## config.mk

```make
export PLATFORM = ihp-sg13g2
export DESIGN_NAME = config_port_arbiter_flat
export DESIGN_NICKNAME = d
export VERILOG_FILES = /design/src/rtl/config_port_arbiter_pkg.sv /design/src/rtl/config_port_arbiter_if.sv /design/src/rtl/config_port_arbiter_rr_picker.sv /design/src/rtl/config_port_arbiter.sv /design/src/flat_wrapper.sv
export SDC_FILE = /design/constraint.sdc
export NUM_CORES = 1
export LEC_CHECK = 0
export ABC_AREA = 1
export BUFFER_PORTS_ARGS = -buffer_cell sg13g2_buf_2
export CAP_MARGIN = 20
export CELL_PAD_IN_SITES_DETAIL_PLACEMENT = 2
export CELL_PAD_IN_SITES_GLOBAL_PLACEMENT = 2
export CORE_ASPECT_RATIO = 1.75
export CORE_MARGIN = 22
export CORE_UTILIZATION = 31
export CTS_BUF_LIST = sg13g2_buf_4 sg13g2_buf_8 sg13g2_buf_16
export CTS_CLUSTER_SIZE = 6
export DETAILED_ROUTE_END_ITERATION = 8
export HOLD_SLACK_MARGIN = 0.03
export PLACE_DENSITY_LB_ADDON = 0.1
export SYNTH_ARGS = -nofsm -noshare
export SYNTH_HDL_FRONTEND = slang
export SYNTH_SLANG_ARGS = --single-unit
```

## constraint.sdc

```tcl
create_clock -name CLK -period 2.5 [get_ports CLK]
set_input_delay 0.25 -clock CLK [delete_from_list [all_inputs] [get_ports CLK]]
set_output_delay 0.25 -clock CLK [all_outputs]
set_load 0.02 [all_outputs]
```

## src/rtl/config_port_arbiter_pkg.sv

```systemverilog
// Shared constants and the read-tracking tag type for the config port B arbiter.
package cfg_arb_pkg;

    localparam int unsigned DEF_N_REQ        = 4;
    localparam int unsigned DEF_ADDR_W       = 6;
    localparam int unsigned DEF_DATA_W       = 16;
    localparam int unsigned DEF_READ_LATENCY = 2;

    // The id field is sized for the largest supported requester count so the
    // tag type can live here, independent of any one instance's N_REQ.
    localparam int unsigned MAX_N_REQ = 8;
    localparam int unsigned TAG_ID_W  = $clog2(MAX_N_REQ);

    typedef struct packed {
        logic                valid;
        logic [TAG_ID_W-1:0] id;
    } tag_t;

endpackage

```

## src/rtl/config_port_arbiter_if.sv

```systemverilog
// Requester-side and BRAM port B signals of the config port arbiter.
interface config_port_arbiter_if
    import cfg_arb_pkg::*;
#(
    parameter int unsigned N_REQ  = DEF_N_REQ,
    parameter int unsigned ADDR_W = DEF_ADDR_W,
    parameter int unsigned DATA_W = DEF_DATA_W
);

    logic [N_REQ-1:0]             REQ;
    logic [N_REQ-1:0]             REQ_WE;
    logic [N_REQ-1:0][ADDR_W-1:0] REQ_ADDR;
    logic [N_REQ-1:0][DATA_W-1:0] REQ_DIN;
    logic [N_REQ-1:0]             GNT;
    logic [N_REQ-1:0]             RVALID;
    logic [DATA_W-1:0]            RDATA;
    logic [ADDR_W-1:0]            BRAM_ADDR;
    logic                         BRAM_WE;
    logic [DATA_W-1:0]            BRAM_DIN;
    logic [DATA_W-1:0]            BRAM_DOUT;

    // Arbiter side
    modport slave (
        input  REQ, REQ_WE, REQ_ADDR, REQ_DIN, BRAM_DOUT,
        output GNT, RVALID, RDATA, BRAM_ADDR, BRAM_WE, BRAM_DIN
    );

    // Requesters plus BRAM side
    modport master (
        output REQ, REQ_WE, REQ_ADDR, REQ_DIN, BRAM_DOUT,
        input  GNT, RVALID, RDATA, BRAM_ADDR, BRAM_WE, BRAM_DIN
    );

endinterface

```

## src/rtl/config_port_arbiter_rr_picker.sv

```systemverilog
// Combinational round-robin pick: first set request at or after ptr, wrapping.
module rr_picker
    import cfg_arb_pkg::*;
#(
    parameter int unsigned N_REQ = DEF_N_REQ,
    parameter int unsigned PTR_W = $clog2(DEF_N_REQ)
)(
    input  logic [N_REQ-1:0] req,
    input  logic [PTR_W-1:0] ptr,
    output logic [N_REQ-1:0] pick,
    output logic             valid,
    output logic [PTR_W-1:0] idx
);

    // Scan N_REQ positions starting at ptr; the first hit wins
    always_comb begin
        int unsigned cand;
        pick  = '0;
        valid = 1'b0;
        idx   = '0;
        cand  = 0;
        for (int unsigned k = 0; k < N_REQ; k++) begin
            cand = (32'(ptr) + k) % N_REQ;
            if (!valid && req[PTR_W'(cand)]) begin
                valid                = 1'b1;
                idx                  = PTR_W'(cand);
                pick[PTR_W'(cand)]   = 1'b1;
            end
        end
    end

endmodule

```

## src/rtl/config_port_arbiter.sv

```systemverilog
// Round-robin arbiter serializing single-word requester accesses onto BRAM
// port B, with a tag pipeline that routes read data back to its requester.
module config_port_arbiter
    import cfg_arb_pkg::*;
#(
    parameter int unsigned N_REQ        = DEF_N_REQ,
    parameter int unsigned ADDR_W       = DEF_ADDR_W,
    parameter int unsigned DATA_W       = DEF_DATA_W,
    parameter int unsigned READ_LATENCY = DEF_READ_LATENCY
)(
    input  logic                 CLK,
    input  logic                 RST_N,
    config_port_arbiter_if.slave bus
);

    localparam int unsigned PTR_W = $clog2(N_REQ);
    // One extra stage covers the issue register in front of the BRAM.
    localparam int unsigned DEPTH = READ_LATENCY + 1;

    logic [PTR_W-1:0]        rr_ptr;
    logic [N_REQ-1:0]        eligible;
    logic [N_REQ-1:0]        pick;
    logic                    pick_valid;
    logic [PTR_W-1:0]        pick_idx;
    logic [ADDR_W-1:0]       sel_addr;
    logic                    sel_we;
    logic [DATA_W-1:0]       sel_din;
    tag_t                    new_tag;
    tag_t [DEPTH-1:0]        tags;
    logic [N_REQ-1:0]        rvalid_next;

    // A requester currently seeing its grant is masked so a held request
    // is not granted twice.
    assign eligible = bus.REQ & ~bus.GNT;

    rr_picker #(
        .N_REQ (N_REQ),
        .PTR_W (PTR_W)
    ) u_picker (
        .req   (eligible),
        .ptr   (rr_ptr),
        .pick  (pick),
        .valid (pick_valid),
        .idx   (pick_idx)
    );

    // Mux the winning requester's access fields and build its tag
    always_comb begin
        sel_addr      = bus.REQ_ADDR[pick_idx];
        sel_we        = bus.REQ_WE[pick_idx];
        sel_din       = sel_we ? bus.REQ_DIN[pick_idx] : '0;
        new_tag       = '0;
        new_tag.valid = pick_valid & ~sel_we;
        new_tag.id    = TAG_ID_W'(pick_idx);
    end

    // Decode the tag leaving the pipeline into a one-hot read-valid
    always_comb begin
        rvalid_next = '0;
        for (int unsigned i = 0; i < N_REQ; i++) begin
            rvalid_next[i] = tags[DEPTH-1].valid && (tags[DEPTH-1].id == TAG_ID_W'(i));
        end
    end

    // Grant issue: register grant, BRAM command and advance rr_ptr
    always_ff @(posedge CLK or negedge RST_N) begin
        if (!RST_N) begin
            bus.GNT       <= '0;
            bus.BRAM_ADDR <= '0;
            bus.BRAM_WE   <= 1'b0;
            bus.BRAM_DIN  <= '0;
            rr_ptr        <= '0;
        end else begin
            bus.GNT <= pick;
            if (pick_valid) begin
                bus.BRAM_ADDR <= sel_addr;
                bus.BRAM_WE   <= sel_we;
                bus.BRAM_DIN  <= sel_din;
                rr_ptr        <= (pick_idx == PTR_W'(N_REQ - 1)) ? '0 : pick_idx + 1'b1;
            end else begin
                bus.BRAM_WE <= 1'b0;
            end
        end
    end

    // Tag shift register tracking each access through the BRAM latency
    always_ff @(posedge CLK or negedge RST_N) begin
        if (!RST_N) begin
            tags <= '0;
        end else begin
            tags <= {tags[DEPTH-2:0], new_tag};
        end
    end

    // Read return: capture BRAM data when a read tag exits the pipeline
    always_ff @(posedge CLK or negedge RST_N) begin
        if (!RST_N) begin
            bus.RVALID <= '0;
            bus.RDATA  <= '0;
        end else begin
            bus.RVALID <= rvalid_next;
            if (tags[DEPTH-1].valid) begin
                bus.RDATA <= bus.BRAM_DOUT;
            end
        end
    end

endmodule
```

## src/flat_wrapper.sv

```systemverilog
// flat-port wrapper written by rule: the top's interface ports become plain ports
module config_port_arbiter_flat import cfg_arb_pkg::*;
#(
    parameter int unsigned N_REQ        = DEF_N_REQ,
    parameter int unsigned ADDR_W       = DEF_ADDR_W,
    parameter int unsigned DATA_W       = DEF_DATA_W,
    parameter int unsigned READ_LATENCY = DEF_READ_LATENCY
)
  (CLK, RST_N, bus_REQ, bus_REQ_WE, bus_REQ_ADDR, bus_REQ_DIN, bus_BRAM_DOUT, bus_GNT, bus_RVALID, bus_RDATA, bus_BRAM_ADDR, bus_BRAM_WE, bus_BRAM_DIN);
  config_port_arbiter_if #(.N_REQ(N_REQ), .ADDR_W(ADDR_W), .DATA_W(DATA_W)) bus_i ();
  input  logic CLK;
  input  logic RST_N;
  input wire logic [$bits(bus_i.REQ)-1:0] bus_REQ;
  input wire logic [$bits(bus_i.REQ_WE)-1:0] bus_REQ_WE;
  input wire logic [$bits(bus_i.REQ_ADDR)-1:0] bus_REQ_ADDR;
  input wire logic [$bits(bus_i.REQ_DIN)-1:0] bus_REQ_DIN;
  input wire logic [$bits(bus_i.BRAM_DOUT)-1:0] bus_BRAM_DOUT;
  output wire logic [$bits(bus_i.GNT)-1:0] bus_GNT;
  output wire logic [$bits(bus_i.RVALID)-1:0] bus_RVALID;
  output wire logic [$bits(bus_i.RDATA)-1:0] bus_RDATA;
  output wire logic [$bits(bus_i.BRAM_ADDR)-1:0] bus_BRAM_ADDR;
  output wire logic [$bits(bus_i.BRAM_WE)-1:0] bus_BRAM_WE;
  output wire logic [$bits(bus_i.BRAM_DIN)-1:0] bus_BRAM_DIN;
  assign bus_i.REQ = bus_REQ;
  assign bus_i.REQ_WE = bus_REQ_WE;
  assign bus_i.REQ_ADDR = bus_REQ_ADDR;
  assign bus_i.REQ_DIN = bus_REQ_DIN;
  assign bus_i.BRAM_DOUT = bus_BRAM_DOUT;
  assign bus_GNT = bus_i.GNT;
  assign bus_RVALID = bus_i.RVALID;
  assign bus_RDATA = bus_i.RDATA;
  assign bus_BRAM_ADDR = bus_i.BRAM_ADDR;
  assign bus_BRAM_WE = bus_i.BRAM_WE;
  assign bus_BRAM_DIN = bus_i.BRAM_DIN;
  config_port_arbiter #(.N_REQ(N_REQ), .ADDR_W(ADDR_W), .DATA_W(DATA_W), .READ_LATENCY(READ_LATENCY)) u_core (.CLK(CLK), .RST_N(RST_N), .bus(bus_i));
endmodule
```

==> flow_metrics.env, run 1 <==
export IMPL_cp_slowest_stage_delay_ps=250
export IMPL_setup_violations_final=0
export IMPL_synth_cells=472
export IMPL_vias=3652
export IMPL_maxCapViolCount=0
export IMPL_required_ps=2670
export IMPL_max_freq_ghz=0.468
export IMPL_path_depth=15
export IMPL_crit_fanout=8
export IMPL_htree_levels=4
export IMPL_fp_coreArea_um2=20000
export IMPL_fin_crit_sh_pct=85.5
export IMPL_gp_congestion=0.610
export IMPL_endpoint_kind="flop"
export IMPL_tapCellCount=0
export IMPL_routedWlPerCell_um=29.4
export IMPL_grt_setup_unrepaired="no"
export IMPL_drt_pass1_iterations=4
export IMPL_vias_per_cell=5.43
export IMPL_violations="fanout limit"
export IMPL_status="finished with violations"
export IMPL_cts_clk_slew_worst_paths_ps=30
export IMPL_final_hold_violation_count=0
export IMPL_arrival_ps=2310
export IMPL_path_buf_inv=4
export IMPL_overflow=0
export IMPL_drtIter0Drc=118
export IMPL_initial_core_util_pct=31.7
export IMPL_rows=49
export IMPL_cts_root_buf="buf_8"
export IMPL_critPathSlowestCell="dfrbpq_1"
export IMPL_routed_wirelength_um=19800
export IMPL_dieArea_um2=35500
export IMPL_clock_sinks=58
export IMPL_start_kind="flop"
export IMPL_cts_hold_buf=0
export IMPL_cts_setup_buffers=0
export IMPL_portBuffers=160
export IMPL_synth_nets=586
export IMPL_ys_seq_area_share_pct=44.8
export IMPL_fill_cells=1416
export IMPL_cp_top_family="simple AND/OR/NAND/NOR gates"
export IMPL_tightest_slew_ps=241
export IMPL_hold_path_class="in2reg"
export IMPL_grt_pass1_vias=4254
export IMPL_ant_nets=0
export IMPL_antenna_cells=0
export IMPL_drive_gt1_share_pct=27.6
export IMPL_synth_flop_cell="dfrbpq_1"
export IMPL_cts_tree="built"
export IMPL_slew_viol_final=0
export IMPL_grt_max_degree=17
export IMPL_cts_path_max_buffers=2
export IMPL_synth_distinct_cells=21
export IMPL_ys_ff_latch=58
export IMPL_grt_pass1_wl_um=30000
export IMPL_maxSlewHeadroom_pct=90.4
export IMPL_cts_buffers=17
export IMPL_crit_type="reg2reg"
export IMPL_area_growth_pct=35.8
export IMPL_grt_total_usage_pct=7.77
export IMPL_drcViolationCount=0
export IMPL_fp_dieH_um=233
export IMPL_crit_top_cell="nand2_1"
export IMPL_fin_crit_ps=2140
export IMPL_synth_warning_count=1
export IMPL_whs_path_depth=2
export IMPL_io_pins=161
export IMPL_final_net_count=783
export IMPL_dp_hpwl_um=16800
export IMPL_crit_chain="buf_1 > xor2_1 > nand2_1 > nand2_1 > nand2_1 > nand3_1 > nand2_2 > buf_2 > buf_1 > buf_1 > nand2_1 > nand3_1 > nand2_1 > nand3_1 > nand2_1"
export IMPL_final_util_pct=43.1
export IMPL_fp_dieW_um=152
export IMPL_skew_ps=7.68
export IMPL_syn_avg_cell_area_um2=13.5
export IMPL_reg2regPathDepth=15
export IMPL_clock_latency_ps=290
export IMPL_post_cts_resized=0
export IMPL_fin_setup_tns_ps=0
export IMPL_syn_area_um2=6350
export IMPL_drv_fanout=1
export IMPL_antenna_found_initial=0
state kept, by name, indices dropped and copies added, names as in the netlist:
name	count
u_core.bus.BRAM_ADDR	6
u_core.bus.BRAM_WE	1
u_core.bus.GNT	4
u_core.bus.BRAM_DIN	16
u_core.bus.RVALID	4
u_core.rr_ptr	2
u_core.tags	9
u_core.bus.RDATA	16
per-layer routing:
| metal | vias to the layer above | GRT usage [%] | routed length [µm] |
|---|---|---|---|
| Metal5 | - | 0 | 0 |
| Metal4 | 0 | 0 | 83 |
| Metal2 | 1690 | 18.8 | 10000 |
| Metal1 | 1941 | - | - |
| Metal3 | 21 | 13.0 | 9720 |
cell families (layout without fill, tap and decap cells):
family | Yosys count | count (layout) | share of synthesized area [%]
AOI/OAI and AO/OA | 11 | 11 | 1.57
buffers and inverters | 96 | 297 | 10.8
and+or+nand+nor | 289 | 289 | 37.9
xor gates and xnor gates | 2 | 2 | 0.457
DFF | 58 | 58 | 44.8
muxes | 16 | 16 | 4.57
path summary, 6_finish.rpt:
kind | startpoint | endpoint | slack [ps]
max | u_core.rr_ptr[0] | u_core.bus.BRAM_DIN[14] | 360
min | bus_BRAM_DOUT[1] | u_core.bus.RDATA[1] | 150
max reg2reg | u_core.rr_ptr[0] | u_core.bus.BRAM_DIN[14] | 360
min reg2reg | u_core.tags[5] | u_core.tags[9] | 190
max in group asynchronous | RST_N | u_core.bus.BRAM_DIN[2] | 1540
min in group asynchronous | RST_N | u_core.bus.RDATA[6] | 170
cells in the mapped netlist, types with 3 or more instances:
cell type / count / area [µm²]
o21ai_1: 9 / 81.6
nor2_1: 16 / 116
buf_1: 17 / 123
inv_1: 66 / 359
buf_2: 5 / 45.4
buf_8: 4 / 94.3
dfrbpq_1: 58 / 2840
nand3_1: 110 / 998
nand2b_1: 36 / 327
buf_4: 3 / 43.5
nand2_1: 114 / 827
nand2_2: 4 / 43.5
nor3_1: 5 / 45.4
mux2_1: 16 / 290
through the flow:
step	instances	worst slack (ps)	area, µm²	hold WS [ps]
floorplan	472	1080	6350	184
global placement	650	521	7840	184
detailed placement	650	400	7840	185
CTS	673	377	8620	139
global route	673	101	8620	123
finish	673	363	8620	154
final cells by class:
type                            count  area (µm²)  area share, %
Clock buffer                       17         749           8.69
Inverter                           67         377           4.38
Sequential cell                    58        2840           33.0
Timing Repair Buffer              207        1790           20.8
Clock inverter                      6        32.7          0.379
Multi-Input combinational cell    318        2820           32.8
placed cells by master, fill, tap and decap left out, drive strengths merged, types with 5 or more instances in the layout:
| master | synthesis | final |
|---|---|---|
| inv | 67 | 73 |
| nand3 | 110 | 110 |
| nand2b | 36 | 36 |
| o21ai | 9 | 9 |
| buf | 29 | 224 |
| nor2 | 18 | 18 |
| nand2 | 118 | 118 |
| mux2 | 16 | 16 |
| nor3 | 5 | 5 |
| dfrbpq | 58 | 58 |
Power of run 1 is left out: the tool's default activity adds up to more than one toggle a clock period on the data nets, which glitch-free logic cannot reach.
==> run 2, diff against run 1 <==
--- a/config.mk
+++ b/config.mk
@@ -10,7 +10,6 @@
 export CAP_MARGIN = 20
 export CELL_PAD_IN_SITES_DETAIL_PLACEMENT = 2
 export CELL_PAD_IN_SITES_GLOBAL_PLACEMENT = 2
-export CORE_ASPECT_RATIO = 1.75
 export CORE_MARGIN = 22
 export CORE_UTILIZATION = 31
 export CTS_BUF_LIST = sg13g2_buf_4 sg13g2_buf_8 sg13g2_buf_16
==> constraint.sdc (replaced) <==
create_clock -name CLK -period 2.5 [get_ports CLK]
set_input_delay 0.5 -clock CLK [delete_from_list [all_inputs] [get_ports CLK]]
set_output_delay 0.5 -clock CLK [all_outputs]
set_load 0.02 [all_outputs]
==> flow_metrics.env, run 2 (synthesis gave the netlist of run 1 again) <==
export IMPL_status="finished with violations"
export IMPL_violations="fanout limit"
export IMPL_rr_startpoint="u_core.rr_ptr[0]"
export IMPL_critPathSlowestCell="dfrbpq_1"
export IMPL_fin_crit_sh_pct=84.0
export IMPL_skew_ps=7.84
export IMPL_drt_pass1_iterations=5
export IMPL_hold_path_class="reg2reg"
export IMPL_initial_core_util_pct=31.8
export IMPL_min_delay_start="u_core.tags[5]"
export IMPL_endpoint_kind="flop"
export IMPL_final_hold_violation_count=0
export IMPL_fin_setup_tns_ps=0
export IMPL_cts_root_buf="buf_8"
export IMPL_drtIter0Drc=146
export IMPL_grt_pass1_vias=4030
export IMPL_crit_chain="buf_1 > nand2_1 > nand2_1 > nand2_1 > nor2_1 > nand2_2 > nand3_1 > buf_1 > buf_1 > nand3_1 > nand3_1 > nand2_2 > buf_1 > nand3_1 > nand2_1"
export IMPL_clock_sinks=58
export IMPL_cts_hold_buf=0
export IMPL_tapCellCount=0
export IMPL_portBuffers=160
export IMPL_rrSetupSlack_ps=400
export IMPL_top_regs="u_core.bus.BRAM_DIN x16, u_core.bus.RDATA x16, u_core.tags x9"
export IMPL_grt_pass1_wl_um=29300
export IMPL_antenna_found_initial=0
export IMPL_overflow=0
export IMPL_ant_nets=0
export IMPL_cp_slowest_stage_delay_ps=340
export IMPL_cp_top_family="simple AND/OR/NAND/NOR gates"
export IMPL_path_buf_inv=4
export IMPL_r2r_end="u_core.bus.BRAM_DIN[11]"
export IMPL_max_freq_ghz=0.476
export IMPL_maxSlewHeadroom_pct=89.3
export IMPL_dieArea_um2=35000
export IMPL_htree_levels=4
export IMPL_arrival_ps=2270
export IMPL_required_ps=2670
export IMPL_seqCellArea_um2=2840
export IMPL_slew_viol_final=0
export IMPL_clock_latency_ps=290
export IMPL_rows=37
export IMPL_maxCapViolCount=0
export IMPL_dp_hpwl_um=16500
export IMPL_busiest_layer="Metal2"
export IMPL_vias=3565
export IMPL_mostFrequentLayoutCells="buf_2 (160), nand2_1 (114), nand3_1 (110), inv_1 (72), dfrbpq_1 (58)"
export IMPL_area_growth_pct=36.1
export IMPL_cts_tree="built"
export IMPL_setup_violations_final=0
export IMPL_grt_max_degree=17
export IMPL_vias_per_cell=5.28
export IMPL_gr_usage_metal4_pct=0
export IMPL_fp_coreArea_um2=19900
export IMPL_reg2regPathDepth=15
export IMPL_io_pins=161
export IMPL_grt_setup_unrepaired="no"
export IMPL_final_common_cell="buf_2"
export IMPL_fp_dieH_um=187
export IMPL_antenna_cells=0
export IMPL_whs_path_depth=0
export IMPL_cts_path_max_buffers=2
export IMPL_multiInputGateArea_um2=2820
export IMPL_grt_total_usage_pct=7.54
export IMPL_crit_fanout=8
export IMPL_post_cts_resized=0
export IMPL_drv_fanout=1
export IMPL_cts_clk_slew_worst_paths_ps=30
export IMPL_hold_path_end="u_core.tags[9]"
export IMPL_fin_crit_ps=2100
export IMPL_routedWlPerCell_um=28.7
export IMPL_crit_type="reg2reg"
export IMPL_fill_cells=1397
export IMPL_cts_buffers=17
export IMPL_use_metal3_pct=11.3
export IMPL_cts_setup_buffers=0
export IMPL_drive_gt1_share_pct=27.6
export IMPL_drcViolationCount=0
export IMPL_start_kind="flop"
export IMPL_routed_wirelength_um=19400
export IMPL_tightest_slew_ps=267
export IMPL_grt_metal2_usage_pct=19.9
export IMPL_gp_congestion=0.563
export IMPL_fp_dieW_um=187
export IMPL_final_net_count=785
[run 2: how the worst max path moves through the flow]
| stage | start | end | slack [ps] | depth (start not counted) |
|---|---|---|---|---|
| 2_1_floorplan | bus_REQ[0] | u_core.bus.BRAM_DIN[10] | 870 | 16 |
| 3_3_place_gp | bus_REQ[2] | u_core.bus.BRAM_DIN[12] | 380 | 17 |
| 3_5_place_dp | bus_REQ[2] | u_core.bus.BRAM_DIN[15] | 310 | 16 |
| 4_1_cts | u_core.rr_ptr[0] | u_core.bus.BRAM_DIN[15] | 390 | 15 |
| 5_1_grt | u_core.rr_ptr[0] | u_core.bus.BRAM_DIN[14] | 160 | 15 |
| 6_report | u_core.rr_ptr[0] | u_core.bus.BRAM_DIN[11] | 400 | 15 |
[run 2: metrics by stage]
stage	instances	hold slack (ps)	instance area, µm²	utilization [%]	worst slack [ps]
floorplan	472	184	6350	-	870
global placement	652	184	7860	39.4	378
detailed placement	652	186	7860	39.4	312
CTS	675	189	8640	43.3	387
global route	675	178	8640	43.3	157
finish	675	187	8640	43.3	400
[run 2: metal layers]
layer,routed length [µm],part of all wire (%),vias to the layer above
Metal1,-,-,1934
Metal2,11300,58,1614
Metal3,8010,41,17
Metal4,110,0.57,0
Metal5,0,0,-
[run 2: area by class of cell]
cell class	count	area share, %
clock buffer	17	8.67
clock inverter	6	0.378
sequential	58	32.9
multi-input combinational	318	32.7
inverter	67	4.37
timing repair buffer	209	21.0
[run 2: worst register-to-register path, delay by kind of cell, from the launching register on]
family / cells / stage delay (ps)
flops: 1 / 340
buf+inv: 4 / 690
simple gates: 11 / 960
Power of run 2 is left out for the same reason.
==> run 3, diff against run 2 <==
--- a/config.mk
+++ b/config.mk
@@ -11,7 +11,7 @@
 export CELL_PAD_IN_SITES_DETAIL_PLACEMENT = 2
 export CELL_PAD_IN_SITES_GLOBAL_PLACEMENT = 2
 export CORE_MARGIN = 22
-export CORE_UTILIZATION = 31
+export CORE_UTILIZATION = 29
 export CTS_BUF_LIST = sg13g2_buf_4 sg13g2_buf_8 sg13g2_buf_16
 export CTS_CLUSTER_SIZE = 6
 export DETAILED_ROUTE_END_ITERATION = 8
==> constraint.sdc (replaced) <==
create_clock -name CLK -period 2.1 [get_ports CLK]
set_input_delay 0.42 -clock CLK [delete_from_list [all_inputs] [get_ports CLK]]
set_output_delay 0.42 -clock CLK [all_outputs]
set_load 0.02 [all_outputs]
==> flow_metrics.env, run 3 (synthesis gave the netlist of run 1 again) <==
export IMPL_status="finished with violations"
export IMPL_violations="fanout limit"
export IMPL_drv_fanout=1
export IMPL_gp_congestion=0.572
export IMPL_dp_slack_ps=41.9
export IMPL_final_hold_violation_count=0
export IMPL_r2r_end="u_core.bus.BRAM_ADDR[4]"
export IMPL_drt_pass1_iterations=4
export IMPL_rows=38
export IMPL_dieArea_um2=36800
export IMPL_dpl_cell_area_um2=7920
export IMPL_arrival_ps=2030
export IMPL_fin_crit_sh_pct=89.0
export IMPL_cts_clk_slew_worst_paths_ps=30
export IMPL_fp_dieW_um=192
export IMPL_tapCellCount=0
export IMPL_crit_type="reg2reg"
export IMPL_portBuffers=160
export IMPL_area_growth_pct=37.2
export IMPL_cp_top_family="simple AND/OR/NAND/NOR gates"
export IMPL_maxSlewHeadroom_pct=90.6
export IMPL_hold_path_end="u_core.tags[11]"
export IMPL_min_delay_start="u_core.tags[7]"
export IMPL_clock_sinks=58
export IMPL_top_regs="u_core.bus.BRAM_DIN x16, u_core.bus.RDATA x16, u_core.tags x9"
export IMPL_crit_chain="buf_1 > nand3_1 > nand2_1 > nor2_1 > nor2_1 > nand2_2 > nand3_1 > nand2_2 > buf_1 > buf_1 > nand2b_1 > nand3_1 > o21ai_1 > nand2_1 > nand2_1"
export IMPL_fp_coreArea_um2=21200
export IMPL_grt_max_degree=17
export IMPL_vias_per_cell=5.28
export IMPL_critPathSlowestCell="dfrbpq_2"
export IMPL_grt_pass1_wl_um=30100
export IMPL_drive_gt1_share_pct=28.7
export IMPL_reg2regPathDepth=15
export IMPL_ant_nets=0
export IMPL_fin_crit_ps=1870
export IMPL_io_pins=161
export IMPL_cts_buffers=17
export IMPL_antenna_cells=0
export IMPL_endpoint_kind="flop"
export IMPL_required_ps=2260
export IMPL_antenna_found_initial=0
export IMPL_drtIter0Drc=190
export IMPL_maxCapViolCount=0
export IMPL_cts_tree="built"
export IMPL_hold_path_class="reg2reg"
export IMPL_clock_latency_ps=290
export IMPL_htree_levels=4
export IMPL_dp_hpwl_um=17000
export IMPL_fp_dieH_um=192
export IMPL_setup_violations_final=0
export IMPL_path_buf_inv=3
export IMPL_cts_setup_buffers=0
export IMPL_path_depth=15
export IMPL_cp_slowest_stage_delay_ps=250
export IMPL_grt_total_usage_pct=7.35
export IMPL_stdcell_area_um2=8710
export IMPL_cts_root_buf="buf_8"
export IMPL_start_kind="flop"
export IMPL_rrSetupSlack_ps=230
export IMPL_final_net_count=793
export IMPL_slew_viol_final=0
export IMPL_mostFrequentLayoutCells="buf_2 (169), nand2_1 (113), nand3_1 (110), inv_1 (72), dfrbpq_1 (57)"
export IMPL_drcViolationCount=0
export IMPL_routed_wirelength_um=20000
export IMPL_skew_ps=10.3
export IMPL_whs_path_depth=0
export IMPL_grt_pass1_vias=4191
export IMPL_final_common_cell="buf_2"
export IMPL_routedWlPerCell_um=29.3
export IMPL_cts_path_max_buffers=2
export IMPL_max_freq_ghz=0.535
export IMPL_vias=3608
export IMPL_rr_startpoint="u_core.rr_ptr[0]"
export IMPL_overflow=0
export IMPL_fin_setup_tns_ps=0
export IMPL_crit_fanout=8
export IMPL_tightest_slew_ps=237
export IMPL_grt_setup_unrepaired="no"
export IMPL_setup_slack_ps=232
export IMPL_initial_core_util_pct=29.9
export IMPL_hold_worst_slack_ps=185
-- run 3: changes by cell type in the layout (fill, tap and decap cells not counted) --
cell	before	now
dfrbpq_2	0	1
nand2_2	4	5
buf_4	1	0
nand2_1	114	113
dfrbpq_1	58	57
buf_2	160	169
-- run 3: final cells by class --
class	count	area (µm²)
fillers	1504	12500
clock buffers	17	749
flip-flops and latches	58	2840
clock inverters	6	32.7
repair buffers	217	1880
inverters	67	377
multi-input cells	318	2830
-- run 3: worst register-to-register path, stage by stage (launching register included) --
cell and delay (ps):
dfrbpq_2 250, buf_1 140, nand3_1 130, nand2_1 90, nor2_1 70, nor2_1 90
nand2_2 90, nand3_1 80, nand2_2 100, buf_1 190, buf_1 150, nand2b_1 70
nand3_1 100, o21ai_1 60, nand2_1 70, nand2_1 50
-- run 3: worst max path at each step --
| stage | from | end | slack [ps] |
|---|---|---|---|
| 2_1_floorplan | bus_REQ[0] | u_core.bus.BRAM_DIN[10] | 550 |
| 3_3_place_gp | bus_REQ[1] | u_core.bus.BRAM_DIN[14] | 110 |
| 3_5_place_dp | bus_REQ[2] | u_core.bus.BRAM_DIN[14] | 40 |
| 4_1_cts | u_core.rr_ptr[0] | u_core.bus.BRAM_DIN[14] | 50 |
| 5_1_grt | u_core.rr_ptr[0] | u_core.bus.BRAM_ADDR[4] | 5 |
| 6_report | u_core.rr_ptr[0] | u_core.bus.BRAM_ADDR[4] | 230 |
-- run 3: timing repair --
item,CTS,global route
hold buffers,0,0
resized for setup,0,4
setup endpoints to repair,0,22
-- run 3: metrics by stage --
step                utilization [%]  instances
finish                         41.0        683
floorplan                         -        472
global route                   41.0        683
CTS                            41.0        683
global placement               37.3        660
detailed placement             37.3        660
-- run 3: layer usage --
layer   wire length, µm  track usage (%)  share of wire (%)  vias to the layer above
Metal5                0                0                  0                        -
Metal1                -                -                  -                     1951
Metal3             8140             10.8                 41                       12
Metal4               74                0               0.37                        0
Metal2            11800             19.7                 59                     1645
Power of run 3 is left out for the same reason.
